**src/rtl/serial_paralelo_if.sv**
```systemverilog
// serial_paralelo_if: serial line and deserialised-word bus of the 10-bit link
// receiver.
//   entrada          serial bit, LSB of each word first
//   salida           last complete word (bit 0 = first bit received)
//   valido           one-cycle strobe, salida updated on this edge
//   alineado         word boundary locked
//   errorAlineacion  one-cycle strobe, comma found off the locked boundary
// Modports: master = line/consumer side, slave = receiver.
interface serial_paralelo_if #(
   parameter int cantidadBits = 10
);
   logic                    entrada;
   logic [cantidadBits-1:0] salida;
   logic                    valido;
   logic                    alineado;
   logic                    errorAlineacion;

   modport master (
      output entrada,
      input  salida, valido, alineado, errorAlineacion
   );

   modport slave (
      input  entrada,
      output salida, valido, alineado, errorAlineacion
   );
endinterface

```
**src/rtl/serial_paralelo.sv**
```systemverilog
// serial_paralelo: receiver end of the 10-bit serial link. Shifts the LSB-first
// bit stream into a window, hunts for a comma (either disparity) to frame word
// boundaries, then emits one registered word with a valid strobe every
// cantidadBits clocks. A comma seen off the locked boundary forces re-alignment
// and raises errorAlineacion for one cycle.
// Ports:
//   clk          clock, all state changes on posedge
//   rstContador  asynchronous active-high reset, discards any partial word
//   bus          serial_paralelo_if.slave (entrada in; salida, valido,
//                alineado, errorAlineacion out)
module serial_paralelo #(
   parameter int                      cantidadBits = 10,
   parameter logic [cantidadBits-1:0] comma        = 10'b0011111010
) (
   input  logic                clk,
   input  logic                rstContador,
   serial_paralelo_if.slave    bus
);

   localparam int CW = (cantidadBits > 1) ? $clog2(cantidadBits) : 1;
   localparam int LW = $clog2(cantidadBits + 1);
   localparam logic [CW-1:0] ULTIMO = CW'(cantidadBits - 1);
   localparam logic [LW-1:0] LLENO  = LW'(cantidadBits);
   localparam logic [LW-1:0] CASI   = LW'(cantidadBits - 1);

   typedef enum logic {BUSCANDO, ALINEADO} estado_t;

   estado_t                 estado, estadoNext;
   logic [cantidadBits-1:0] ventana, ventanaNext;
   logic [cantidadBits-1:0] salida, salidaNext;
   logic [LW-1:0]           llenado, llenadoNext;
   logic [CW-1:0]           contador, contadorNext;
   logic                    valido, validoNext;
   logic                    errorAl, errorAlNext;
   logic                    esComma;

   always_ff @(posedge clk or posedge rstContador) begin
      if (rstContador) begin
         estado   <= BUSCANDO;
         ventana  <= '0;
         salida   <= '0;
         llenado  <= '0;
         contador <= '0;
         valido   <= 1'b0;
         errorAl  <= 1'b0;
      end else begin
         estado   <= estadoNext;
         ventana  <= ventanaNext;
         salida   <= salidaNext;
         llenado  <= llenadoNext;
         contador <= contadorNext;
         valido   <= validoNext;
         errorAl  <= errorAlNext;
      end
   end

   always_comb begin
      estadoNext   = estado;
      salidaNext   = salida;
      contadorNext = contador;
      validoNext   = 1'b0;
      errorAlNext  = 1'b0;

      // New bit enters at the MSB so that after cantidadBits shifts bit 0
      // holds the first bit received.
      ventanaNext = {bus.entrada, ventana[cantidadBits-1:1]};
      llenadoNext = (llenado == LLENO) ? llenado : llenado + 1'b1;

      // Only a completely filled window may match; the reset zeros would
      // otherwise complete a partial comma.
      esComma = ((ventanaNext == comma) || (ventanaNext == ~comma)) &&
                (llenado >= CASI);

      case (estado)
         BUSCANDO: begin
            if (esComma) begin
               salidaNext   = ventanaNext;
               validoNext   = 1'b1;
               contadorNext = '0;
               estadoNext   = ALINEADO;
            end
         end
         ALINEADO: begin
            if (contador == ULTIMO) begin
               // On-boundary word, comma or not.
               salidaNext   = ventanaNext;
               validoNext   = 1'b1;
               contadorNext = '0;
            end else if (esComma) begin
               salidaNext   = ventanaNext;
               validoNext   = 1'b1;
               errorAlNext  = 1'b1;
               contadorNext = '0;
            end else begin
               contadorNext = contador + 1'b1;
            end
         end
         default: estadoNext = BUSCANDO;
      endcase
   end

   assign bus.salida          = salida;
   assign bus.valido          = valido;
   assign bus.errorAlineacion = errorAl;
   assign bus.alineado        = (estado == ALINEADO);

endmodule

```
**src/flat_wrapper.sv**
```systemverilog
// flat-port wrapper written by rule: the top's interface ports become plain ports
module serial_paralelo_flat 
#(
   parameter int                      cantidadBits = 10,
   parameter logic [cantidadBits-1:0] comma        = 10'b0011111010
)
  (clk, rstContador, bus_entrada, bus_salida, bus_valido, bus_alineado, bus_errorAlineacion);
  serial_paralelo_if #(.cantidadBits(cantidadBits)) bus_i ();
  input  logic clk;
  input  logic rstContador;
  input wire logic [$bits(bus_i.entrada)-1:0] bus_entrada;
  output wire logic [$bits(bus_i.salida)-1:0] bus_salida;
  output wire logic [$bits(bus_i.valido)-1:0] bus_valido;
  output wire logic [$bits(bus_i.alineado)-1:0] bus_alineado;
  output wire logic [$bits(bus_i.errorAlineacion)-1:0] bus_errorAlineacion;
  assign bus_i.entrada = bus_entrada;
  assign bus_salida = bus_i.salida;
  assign bus_valido = bus_i.valido;
  assign bus_alineado = bus_i.alineado;
  assign bus_errorAlineacion = bus_i.errorAlineacion;
  serial_paralelo #(.cantidadBits(cantidadBits), .comma(comma)) u_core (.clk(clk), .rstContador(rstContador), .bus(bus_i));
endmodule
```
**config.mk**
```make
export PLATFORM = asap7
export DESIGN_NAME = serial_paralelo_flat
export DESIGN_NICKNAME = d
export VERILOG_FILES = /design/src/rtl/serial_paralelo_if.sv /design/src/rtl/serial_paralelo.sv /design/src/flat_wrapper.sv
export SDC_FILE = /design/constraint.sdc
export NUM_CORES = 1
export LEC_CHECK = 0
export ABC_AREA = 1
export BUFFER_PORTS_ARGS = -buffer_cell BUFx4_ASAP7_75t_R
export CAP_MARGIN = 20
export CORE_MARGIN = 1.2
export CORE_UTILIZATION = 45
export CORNER = BC
export DETAILED_ROUTE_END_ITERATION = 16
export PLACE_DENSITY_LB_ADDON = 0.2
export SYNTH_ARGS = -nofsm -noshare
export SYNTH_HDL_FRONTEND = slang
export SYNTH_SLANG_ARGS = --single-unit
export TNS_END_PERCENT = 1
```
**constraint.sdc**
```tcl
# times in ps, capacitances in fF
create_clock -name clk -period 200 [get_ports clk]
set_input_delay 50 -clock clk [delete_from_list [all_inputs] [get_ports clk]]
set_output_delay 50 -clock clk [all_outputs]
set_load 10 [all_outputs]
```
==> summary by stage, run 1 <==
Place
The worst setup slack after placement is 4.73 ps. Detailed placement ended at an HPWL of 304 um. The count of placed standard cells including taps is 263. The number of buffer cells added on primary ports is 15. The last weighted congestion value of the routability-driven placer is 0.501.

Setup path
Counting cells, the worst reg-to-reg path comes to 5. The required time of the worst setup path is 233 ps. The critical path launch point is u_core.contador[1]$_DFFE_PP0P_.

The launching point of the worst reg2reg path is u_core.contador[1]$_DFFE_PP0P_. The destination of the worst register-to-register timing path is u_core.bus.salida[9]$_DFF_PP0_. Data on the critical path arrives at its endpoint at 223 ps. The element type at the critical path end is a register.

The path type of the worst setup path is reg -> reg. In this run the worst path has a maximum fanout of 11. The worst setup path is launched from a register. The minimum setup slack among reg-to-reg paths is 10 ps.

Detailed routing
After detailed routing, the number of vias per cell comes to 5.38. The detailed-route DRC error count is 0. The first routing iteration left 16 violations. After detailed routing, the total wire length is 385 um. The routed wirelength normalized by instance count is 1.42 um. The iteration count of the initial detailed-routing pass is 2. In this run the remaining antenna-violating nets after routing total 0. Across all layers, the routed design uses 1462 vias.

Floorplanning
The floorplan has 26 rows. The number of ports placed on the die boundary is 16. The die covers 96.0 um^2. The die span in x is 9.80 um. The floorplan step set the die height to 9.80 um. The initial standard-cell utilization of the core is 0.478. The core region area is 51.6 um^2.

Cells and area
The net total in the final layout is 222. In the final layout, the multi-input gates occupy 11.0 um^2. The count of fill cells added during filler insertion is 279.

The number of standard cells in the layout, taps in and fillers out is 272. The final antenna diode count is 0. The fraction of layout cells with a size suffix above 1 is 0.250. The storage element area is 11.4 um^2.

The layout-stage area growth over the synthesis result is 21.7%.

Clock tree
The number of H-tree levels is 2. The clock tree from TritonCTS is done. The clock net in this run drives a total of 30 sinks. The later pin in the worst-skew pair is clocked with a latency of 37 ps.

The cell sitting at the root of the clock tree is a BUFx2_ASAP7_75t_R. Clock tree synthesis inserted a total of 5 buffers. The number of buffers inserted by post-CTS setup repair is 0. The buffer depth of the longest clock path is 2. The number of gates resized after CTS was 0.

The CTS clock-pin slew for the worst setup and hold paths is 21 ps. The number of hold buffers added after CTS was 0.

Hold path
The worst min-delay path endpoint is u_core.ventana[9]$_DFF_PP0_. The origin of the worst min-delay path is bus_entrada. Counting instances, the worst hold path has a depth of 1. The min-delay analysis places its worst path in the category in -> reg.

Timing
The final-report setup violation count is 0. Measured against its own limit, the worst slew margin works out to 0.683. Clock skew on the completed layout was measured at 2.85 ps. The setup TNS is 0 ps. Setup repair after global routing left no endpoint under its margin. The final count of pins violating max slew is 0.

In the finished design, the share of the clock period the worst path needs comes to 0.950. Static timing analysis puts the maximum clock frequency at 5260 MHz. The routed design could run at a clock period as short as 190 ps. The hold violation count in the final report is 0. The transition time at the pin with the least slew margin is 102 ps. Setup slack closes at 10.1 ps.

Logic synthesis
The distinct cell type count of the synthesized netlist is 22. Of all cell types, the one taking the most synthesized area is DFFASRHQNx1_ASAP7_75t_R. In the post-synthesis netlist, the biggest area contributors are DFFASRHQNx1_ASAP7_75t_R (46%), NAND3x1_ASAP7_75t_R (9.1%), NOR2x1_ASAP7_75t_R (7.1%). The proportion of netlist area held by the largest area contributor is 0.462. The summed instance area of the synthesized netlist is 24.6 um^2. Of the synthesized area, sequential elements account for 0.462. The number of standard cells after synthesis is 166. The synthesized design contains 30 register bits. The average instance area after synthesis is 0.148 um^2. The number of synthesis warnings is 1.

Global routing
The number of global-route vias before repair is 1414. The global router's overall resource usage is 0.0538. The total grt overflow is 0.

The first global-routing pass estimated 665 um of wire. The maximum number of pins on one net before global-route repair is 19.

Pwr
The power density over cell area is 29400 nW/um^2. The worst-case vdd ir drop is 0.00545 V. The cell leakage power is 15.8 nW.

Run
The reported max-cap violation count is 0.

Status
The run finished with clean final reports.
-- layer usage --
metal  part of all wire  global-route usage  wire length, um  vias to the layer above
M1                    -                   -                -                      572
M2                 0.40               0.115              154                      821
M3                 0.50               0.107              194                       57
M4                0.075              0.0258               29                       12
M5                0.018              0.0138                7                        0
M6                    0                   0                0                        0
M7                    0                   0                0                        -
-- Yosys cell counts, drive strengths merged --
cell and n:
NOR2 20, NAND3 14, OR4 2, AND2 5, AO21 2, INV 32, AOI21 2, NOR3 1
TIEHI 1, XNOR2 1, BUF 7, XOR2 5, NAND2 28, OAI21 14, OA21 1, AND3 1
DFFASRHQN 30
-- report_power, final --
part	leakage, nW	switching [mW]	total, mW	internal [mW]
Sequential	3.47	0.0341	0.301	0.267
Combinational	11.6	0.265	0.407	0.142
Clock	0.641	0.0772	0.173	0.0957
Total	15.8	0.377	0.881	0.505
-- worst max-delay path, stage by stage, from the launching register on --
cell                     delay (ps)
DFFASRHQNx1_ASAP7_75t_R          57
AND2x2_ASAP7_75t_R               20
AND3x1_ASAP7_75t_R               20
INVx1_ASAP7_75t_R                41
NAND3x1_ASAP7_75t_R              37
NAND2x2_ASAP7_75t_R               7
-- sequential cells by signal, indices dropped and copies added (netlist names) --
name,cells
u_core.bus.alineado,1
u_core.bus.errorAlineacion,1
u_core.bus.salida,10
u_core.bus.valido,1
u_core.contador,4
u_core.llenado,4
u_core.ventana,9
-- cell usage in the layout (no fill, tap or decap) --
cell / count
AND3x1_ASAP7_75t_R: 1
AND2x4_ASAP7_75t_R: 1
INVx2_ASAP7_75t_R: 2
OAI21x1_ASAP7_75t_R: 14
BUFx12_ASAP7_75t_R: 1
INVx1_ASAP7_75t_R: 30
XOR2x2_ASAP7_75t_R: 5
NAND3x1_ASAP7_75t_R: 14
BUFx8_ASAP7_75t_R: 1
AO21x1_ASAP7_75t_R: 2
OA21x2_ASAP7_75t_R: 1
TIEHIx1_ASAP7_75t_R: 30
NAND2x1_ASAP7_75t_R: 19
NOR2x1_ASAP7_75t_R: 20
BUFx2_ASAP7_75t_R: 6
XNOR2x2_ASAP7_75t_R: 1
DFFASRHQNx1_ASAP7_75t_R: 30
BUFx4_ASAP7_75t_R: 15
BUFx6f_ASAP7_75t_R: 3
OR4x1_ASAP7_75t_R: 2
BUFx3_ASAP7_75t_R: 6
AOI21x1_ASAP7_75t_R: 2
AND2x2_ASAP7_75t_R: 4
NAND2x2_ASAP7_75t_R: 9
NOR3x1_ASAP7_75t_R: 1
-- how the worst max path moves through the flow --
| stage | cells after the start | slack, ps | to |
|---|---|---|---|
| final | 5 | 10 | u_core.bus.salida[9]$_DFF_PP0_ |
| after global routing | 5 | 3 | u_core.bus.salida[9]$_DFF_PP0_ |
| after CTS | 7 | 5 | u_core.contador[0]$_DFFE_PP0P_ |
| after detailed placement | 7 | 5 | u_core.bus.salida[7]$_DFF_PP0_ |
| after global placement | 7 | 6 | u_core.contador[0]$_DFFE_PP0P_ |
| after floorplan | 7 | 24 | u_core.bus.salida[0]$_DFF_PP0_ |
-- metrics by stage --
stage               utilization  area (um^2)  power [mW]  hold slack (ps)
floorplan                     -         25.9       0.624             40.0
global placement          0.563         29.0       0.712             43.9
detailed placement        0.563         29.0       0.717             44.3
CTS                       0.579         29.8       0.890             17.6
global route              0.582         30.0       0.912             14.9
finish                    0.582         30.0       0.881             19.2
-- cells by family after synthesis --
group | Yosys count | share of synthesized area
other cells | 1 | 0.00178
flops | 30 | 0.462
buf+inv | 39 | 0.0893
compound gates | 19 | 0.0870
simple gates | 71 | 0.321
xor+xnor | 6 | 0.0391
-- cell type report --
| class | instances | share of cell area |
|---|---|---|
| inverter | 32 | 0.0476 |
| clock buffer | 8 | 0.0282 |
| tie | 30 | 0.0438 |
| timing repair buffer | 24 | 0.0831 |
| sequential | 30 | 0.379 |
| multi-input combinational | 96 | 0.368 |
| tap | 52 | 0.0506 |
(Power assumes the default switching activity.)
==> run 2: changes to the inputs <==
- CORE_MARGIN: 1.2 -> 1
==> summary by stage, run 2 (same netlist as run 1, synthesis figures left out) <==
Status
The run finished with clean final reports.

Global routing
The M3 track utilization from global routing is 0.124 (+0.0164). The wire length of the first global-routing pass is 636 um (-4.4%). The M4 track utilization from global routing is 0.0252 (-0.000660). The number of global-route vias before repair was 1450 (+2.5%). The global router's overall resource usage is 0.0576 (+0.00378).

In this run the most used layer during global routing was M3. The global routing M2 resource utilization is 0.113 (-0.00238). The total grt overflow is 0 (unchanged). The maximum number of pins on one net before global-route repair is 31 (+12).

Floorplanning
The die area was 88.3 um^2 (-8.0%). The number of ports placed on the die boundary is 16 (unchanged). The site row count came to 27 (+3.8%).

The initial standard-cell utilization of the core came to 0.460 (-0.0177). The overall die height is 9.40 um (-4.1%). The die span in x was 9.40 um (-4.1%). The core region area came to 53.5 um^2 (+3.8%).

Setup path
The data arrival at the endpoint of the critical path came to 216 ps (-7 ps). The worst setup path is captured at a register. On the critical path, the stage with the largest delay is an instance of DFFASRHQNx1_ASAP7_75t_R. The number of buffer and inverter instances along the worst setup path is 1 (unchanged). The worst setup path is launched from a register.

The required time of the worst setup path came to 223 ps (-11 ps). The highest fanout seen on the critical path is 11 (unchanged). The largest incremental delay on the critical path is 54 ps (-3 ps).

The path type of the worst setup path is reg -> reg. The kind of cell with the highest combined delay along the critical path is compound AO/OA/AOI/OAI gates. Walking the worst path, the cells encountered are INVx1, NAND2x1, NOR2x1, NAND3x1, AOI21x1, OAI21x1, NAND2x2.

Cells and area
The final antenna diode count is 0 (unchanged). The number of standard cells in the layout, taps in and fillers out is 271 (-0.37%). The count of fill cells added during filler insertion is 295 (+5.7%). The total area of multi-input combinational cells is 11.0 um^2 (unchanged). The net total in the final layout was 221 (-0.45%). In the layout the commonest cells are INVx1_ASAP7_75t_R (30), DFFASRHQNx1_ASAP7_75t_R (30), TIEHIx1_ASAP7_75t_R (30).

The fraction of layout cells with a size suffix above 1 is 0.240 (-0.0104). The storage element area is 11.4 um^2 (unchanged). From synthesis to final layout, the design area changed by 20.1%. In the final layout, the registers with the most flip-flops are u_core.bus.salida (10), u_core.ventana (9). The number of flip-flops in the largest register is 10 (unchanged). The register containing the most flip-flops in the final layout is u_core.bus.salida.

Timing
The worst-case headroom to the max-slew limit is 0.669 (-0.0141). The setup TNS is 0 ps (unchanged). The final count of pins violating max slew is 0 (unchanged). The transition time at the pin with the least slew margin is 106 ps (+4.52 ps). The final-report setup violation count is 0 (unchanged). The shortest period the worst path allows is 194 ps (+3.77 ps). The maximum clock frequency is 5160 MHz (-1.9%). The worst setup margin is 6.30 ps (-3.77 ps).

Setup repair after global routing left no endpoint under its margin. The final clock skew is 2.61 ps (-0.236 ps). The final cycle utilization of the critical path is 0.969 (+0.0188). The hold violation count in the final report is 0 (unchanged).

Clock tree
The number of cells upsized or downsized after cts came to 0 (unchanged). The number of buffers inserted by post-CTS setup repair was 0 (unchanged). The count of hold buffers inserted by post-cts repair is 0 (unchanged). The clock tree from TritonCTS is done. The number of H-tree levels is 2 (unchanged). The CTS clock-pin slew for the worst setup and hold paths came to 20 ps (about the same).

The CTS sink count is 30 (unchanged). The CTS root buffer is BUFx2_ASAP7_75t_R. The clock buffer count from CTS came to 5 (unchanged). The buffer depth of the longest clock path is 2 (unchanged). The clock latency on the worst-skew pair was 36 ps (about the same).

Hold path
The worst min-delay path class is in -> reg.

Place
The HPWL reported at the end of detailed placement is 297 um (-2.3%). The worst setup slack after placement is 5.12 ps (+0.386 ps). The last weighted congestion value of the routability-driven placer is 0.522 (+4.3%). The number of buffer cells added on primary ports is 15 (unchanged). The count of placed standard cells including taps is 265 (+0.76%).

Detailed routing
The initial detailed-routing violation count is 6 (-10). The remaining antenna violation count after routing was 0 (unchanged). The iteration count of the initial detailed-routing pass is 2 (unchanged). The count of vias placed by the detailed router is 1393 (-4.7%). The detailed-route DRC error count was 0 (unchanged).

The total wirelength of the detailed-routed design is 377 um (-2.1%). The via-per-instance ratio came to 5.14 (-4.4%). The routed wirelength normalized by instance count came to 1.39 um (-1.7%).

Pwr
The worst-case vdd ir drop is 0.00496 V (-9.0%). The power share of the sequential group came to 0.354 (+0.012). The post-layout total power is 0.839 mW (-4.8%). The switching power total is 0.369 mW (-2.0%). The cell-internal power is 0.470 mW (-6.9%).

The cell leakage power is 15.3 nW (-3.0%). The switching fraction of total power is 0.440 (+0.0128). The power density over cell area is 28300 nW/um^2 (-3.6%). The clock network power share is 0.150 (-0.046).

The combinational group share of total power is 0.496 (+0.034).

Run
The reported max-cap violation count was 0 (unchanged).
[run 2: cell types whose count changed in the layout (fill, tap and decap cells not counted)]
cell                delta
BUFx12_ASAP7_75t_R     -1
BUFx2_ASAP7_75t_R      -1
BUFx6f_ASAP7_75t_R     -1
[run 2: per-layer routing]
metal / vias to the layer above / wire, um / part of all wire
M1: 568 / - / -
M2: 776 / 144 / 0.38
M5: 0 / 8 / 0.021
M3: 37 / 202 / 0.54
M6: 0 / 0 / 0
M7: - / 0 / 0
M4: 12 / 23 / 0.061
[run 2: path summary, 6_finish.rpt]
path	from	slack, ps	end	depth (start not counted)
min	bus_entrada	20	u_core.ventana[9]$_DFF_PP0_	1
max reg2reg	u_core.ventana[1]$_DFF_PP0_	6	u_core.bus.salida[3]$_DFF_PP0_	7
min reg2reg	u_core.ventana[2]$_DFF_PP0_	42	u_core.ventana[1]$_DFF_PP0_	1
min in group asynchronous	rstContador	40	u_core.bus.salida[9]$_DFF_PP0_	3
max	u_core.ventana[1]$_DFF_PP0_	6	u_core.bus.salida[3]$_DFF_PP0_	7
max in group asynchronous	rstContador	138	u_core.llenado[0]$_DFFE_PP0N_	3
[run 2: final cells by class]
type	instances	share of cell area
flip-flops and latches	30	0.384
multi-input cells	96	0.372
repair buffers	23	0.0793
well taps	54	0.0532
inverters	32	0.0483
tie cells	30	0.0443
clock buffers	6	0.0182
[run 2: stage by stage]
| stage | util | hold slack [ps] | cell area, um^2 |
|---|---|---|---|
| finish | 0.553 | 19.7 | 29.6 |
| global route | 0.553 | 17.1 | 29.6 |
| CTS | 0.553 | 18.3 | 29.6 |
| detailed placement | 0.543 | 44.5 | 29.1 |
| global placement | 0.543 | 44.4 | 29.1 |
| floorplan | - | 40.0 | 25.9 |
[run 2: power groups by stage]
stage          registers [mW]  logic [mW]  clock network [mW]
2_1_floorplan           0.302       0.323                   0
3_3_place_gp            0.303       0.415                   0
3_5_place_dp            0.303       0.418                   0
4_1_cts                 0.297       0.420               0.130
5_1_grt                 0.300       0.432               0.135
6_report                0.297       0.416               0.126
==> run 3: changes to the inputs <==
- PLACE_DENSITY: not set -> 0.67
- PLACE_DENSITY_LB_ADDON: 0.2 -> not set
- clock period: 200 -> 170 ps (I/O delays scaled with it)
==> summary by stage, run 3 (same netlist as run 1, synthesis figures left out) <==
Clock tree
The clock latency on the worst-skew pair is 36 ps (about the same). The number of H-tree levels was 2 (unchanged). The CTS clock-pin slew for the worst setup and hold paths was 20 ps (about the same). The clock buffer count from CTS is 5 (unchanged). The CTS sink count was 30 (unchanged). The buffer depth of the longest clock path is 2 (unchanged). TritonCTS built the clock tree.

The count of hold buffers inserted by post-cts repair is 0 (unchanged). The number of cells upsized or downsized after cts is 0 (unchanged). The tree is rooted in a BUFx2_ASAP7_75t_R.

Setup path
The required time of the worst setup path was 193 ps (-30 ps). The worst setup path is captured at a register. The path type of the worst setup path is reg -> reg.

The minimum setup slack among reg-to-reg paths is -2 ps (-8 ps). STA classifies the critical path startpoint as a register. The highest fanout seen on the critical path is 9 (-2). The data arrival at the endpoint of the critical path is 195 ps (-22 ps).

Detailed routing
The via-per-instance ratio is 5.13 (-0.25%). The remaining antenna violation count after routing is 0 (unchanged). The detailed-route DRC error count is 0 (unchanged). The routed wirelength normalized by instance count is 1.31 um (-5.9%). The iteration count of the initial detailed-routing pass was 2 (unchanged). The routed length on M3 is 180 um (-11%). The initial detailed-routing violation count is 32 (+26). The total wirelength of the detailed-routed design is 381 um (+1.1%). The detailed-routing wirelength on M2 was 162 um (+13%). The wire length on M4 came to 25 um (+8.7%).

The count of vias placed by the detailed router is 1492 (+7.1%).

Floorplanning
The number of ports placed on the die boundary is 16 (unchanged). The core region area is 53.5 um^2 (unchanged). The die span in x is 9.40 um (unchanged).

The initial standard-cell utilization of the core was 0.460 (unchanged). The site row count is 27 (unchanged). The overall die height is 9.40 um (unchanged).

The die area is 88.3 um^2 (unchanged).

Global routing
The total grt overflow was 0 (unchanged). The number of global-route vias before repair came to 1468 (+1.2%). The maximum number of pins on one net before global-route repair came to 23 (-26%). The wire length of the first global-routing pass is 656 um (+3.1%). The global router's overall resource usage came to 0.0592 (+0.00160).

Pwr
The cell-internal power is 0.551 mW (+17%). The combinational group share of total power is 0.513 (+0.017). The clock network power share came to 0.140 (-0.010). The power share of the sequential group is 0.347 (-0.007).

The worst-case vdd ir drop was 0.00575 V (+16%). The post-layout total power was 0.991 mW (+18%). The cell leakage power came to 17.4 nW (+14%). The power density over cell area came to 31600 nW/um^2 (+11%).

The switching power total was 0.440 mW (+19%). The switching fraction of total power is 0.444 (+0.00405).

Timing
The worst-case headroom to the max-slew limit is 0.803 (+0.135). The final count of pins violating max slew is 0 (unchanged). The transition time at the pin with the least slew margin is 62.9 ps (-43.1 ps). The final cycle utilization of the critical path is 1.01 (+0.0438).

The maximum clock frequency is 5810 MHz (+13%). The worst setup margin is -2.09 ps (-8.39 ps). The shortest period the worst path allows is 172 ps (-21.6 ps). The final-report setup violation count is 11 (+11). Setup repair after global routing could not meet its margin everywhere. The hold violation count in the final report is 0 (unchanged). The final clock skew was 2.74 ps (+0.123 ps).

Place
The last weighted congestion value of the routability-driven placer is 0.521 (-0.13%). The count of placed standard cells including taps was 282 (+6.4%). The number of buffer cells added on primary ports is 15 (unchanged). The HPWL reported at the end of detailed placement is 301 um (+1.4%). The worst setup slack after placement is -10.0 ps (-15.2 ps).

Cells and area
The fraction of layout cells with a size suffix above 1 is 0.304 (+0.0642). The number of standard cells in the layout, taps in and fillers out is 291 (+7.4%). The share of the core filled with cells in the final layout came to 0.587 (+0.0338). The register containing the most flip-flops in the final layout is u_core.bus.salida. The net total in the final layout was 240 (+8.6%). The final antenna diode count is 0 (unchanged).

In the final layout, the registers with the most flip-flops are u_core.bus.salida (10), u_core.ventana (9). From synthesis to final layout, the design area changed by 27.5%. The number of flip-flops in the largest register came to 10 (unchanged).

In the layout the commonest cells are INVx1_ASAP7_75t_R (30), DFFASRHQNx1_ASAP7_75t_R (30), TIEHIx1_ASAP7_75t_R (30).

Hold path
The worst min-delay path class is in -> reg.

Status
The flow ran to the end, but the final reports show violations. The final reports fail on setup timing.

Run
The reported max-cap violation count is 0 (unchanged).
run 3: cell types whose count changed in the layout (fill, tap and decap cells not counted):
cell and delta:
BUFx3_ASAP7_75t_R +16, BUFx6f_ASAP7_75t_R +3, BUFx2_ASAP7_75t_R +2, BUFx8_ASAP7_75t_R -1
run 3: stage by stage:
step	hold slack (ps)	TNS [ps]	cell area [um^2]
after floorplan	32.5	-40.4	25.9
after global placement	45.8	-103	30.7
after detailed placement	45.7	-125	30.7
after CTS	11.0	-25.2	31.2
after global routing	8.89	-81.2	31.4
final	11.6	-11.7	31.4
run 3: worst paths after layout:
path | startpoint | endpoint | depth (start not counted)
hold / removal | bus_entrada | u_core.ventana[9]$_DFF_PP0_ | 1
setup / recovery | u_core.ventana[4]$_DFF_PP0_ | u_core.contador[3]$_DFFE_PP0P_ | 8
hold reg to reg | u_core.ventana[8]$_DFF_PP0_ | u_core.ventana[7]$_DFF_PP0_ | 1
setup reg to reg | u_core.ventana[4]$_DFF_PP0_ | u_core.contador[3]$_DFFE_PP0P_ | 8
min in group asynchronous | rstContador | u_core.bus.salida[6]$_DFF_PP0_ | 2
max in group asynchronous | rstContador | u_core.llenado[2]$_DFFE_PP0N_ | 3
run 3: per-layer routing:
metal	part of all wire	track usage	vias up
M1	-	-	607
M2	0.43	0.134	819
M3	0.47	0.114	52
M4	0.066	0.0205	14
M5	0.031	0.0224	0
M6	0	0	0
M7	0	0	-
run 3: cell type report:
type	instances	area [um^2]
Sequential cell	30	11.4
Multi-Input combinational cell	96	11.0
Tap cell	54	1.57
Fill cell	287	22.1
Tie cell	30	1.31
Timing Repair Buffer	42	4.18
Inverter	32	1.43
Clock buffer	7	0.510
run 3: repair_timing:
action                     4_1_cts  5_1_grt
setup endpoints to repair       15       13
setup buffers                    1        2
pin swaps                        6        1
run 3: worst max-delay path, cell delays in order, from the launching register on:
cell and delay [ps]:
DFFASRHQNx1_ASAP7_75t_R 46, BUFx3_ASAP7_75t_R 19, NOR2x1_ASAP7_75t_R 9, NAND2x1_ASAP7_75t_R 12
NOR3x1_ASAP7_75t_R 13, OAI21x1_ASAP7_75t_R 15, BUFx6f_ASAP7_75t_R 20, NAND2x1_ASAP7_75t_R 11
OAI21x1_ASAP7_75t_R 10
run 3: power groups by stage:
stage	clock [mW]	combinational (mW)	sequential, mW
CTS	0.142	0.511	0.344
floorplan	0	0.379	0.355
global placement	0	0.507	0.350
global route	0.150	0.527	0.347
detailed placement	0	0.508	0.351
finish	0.139	0.509	0.344
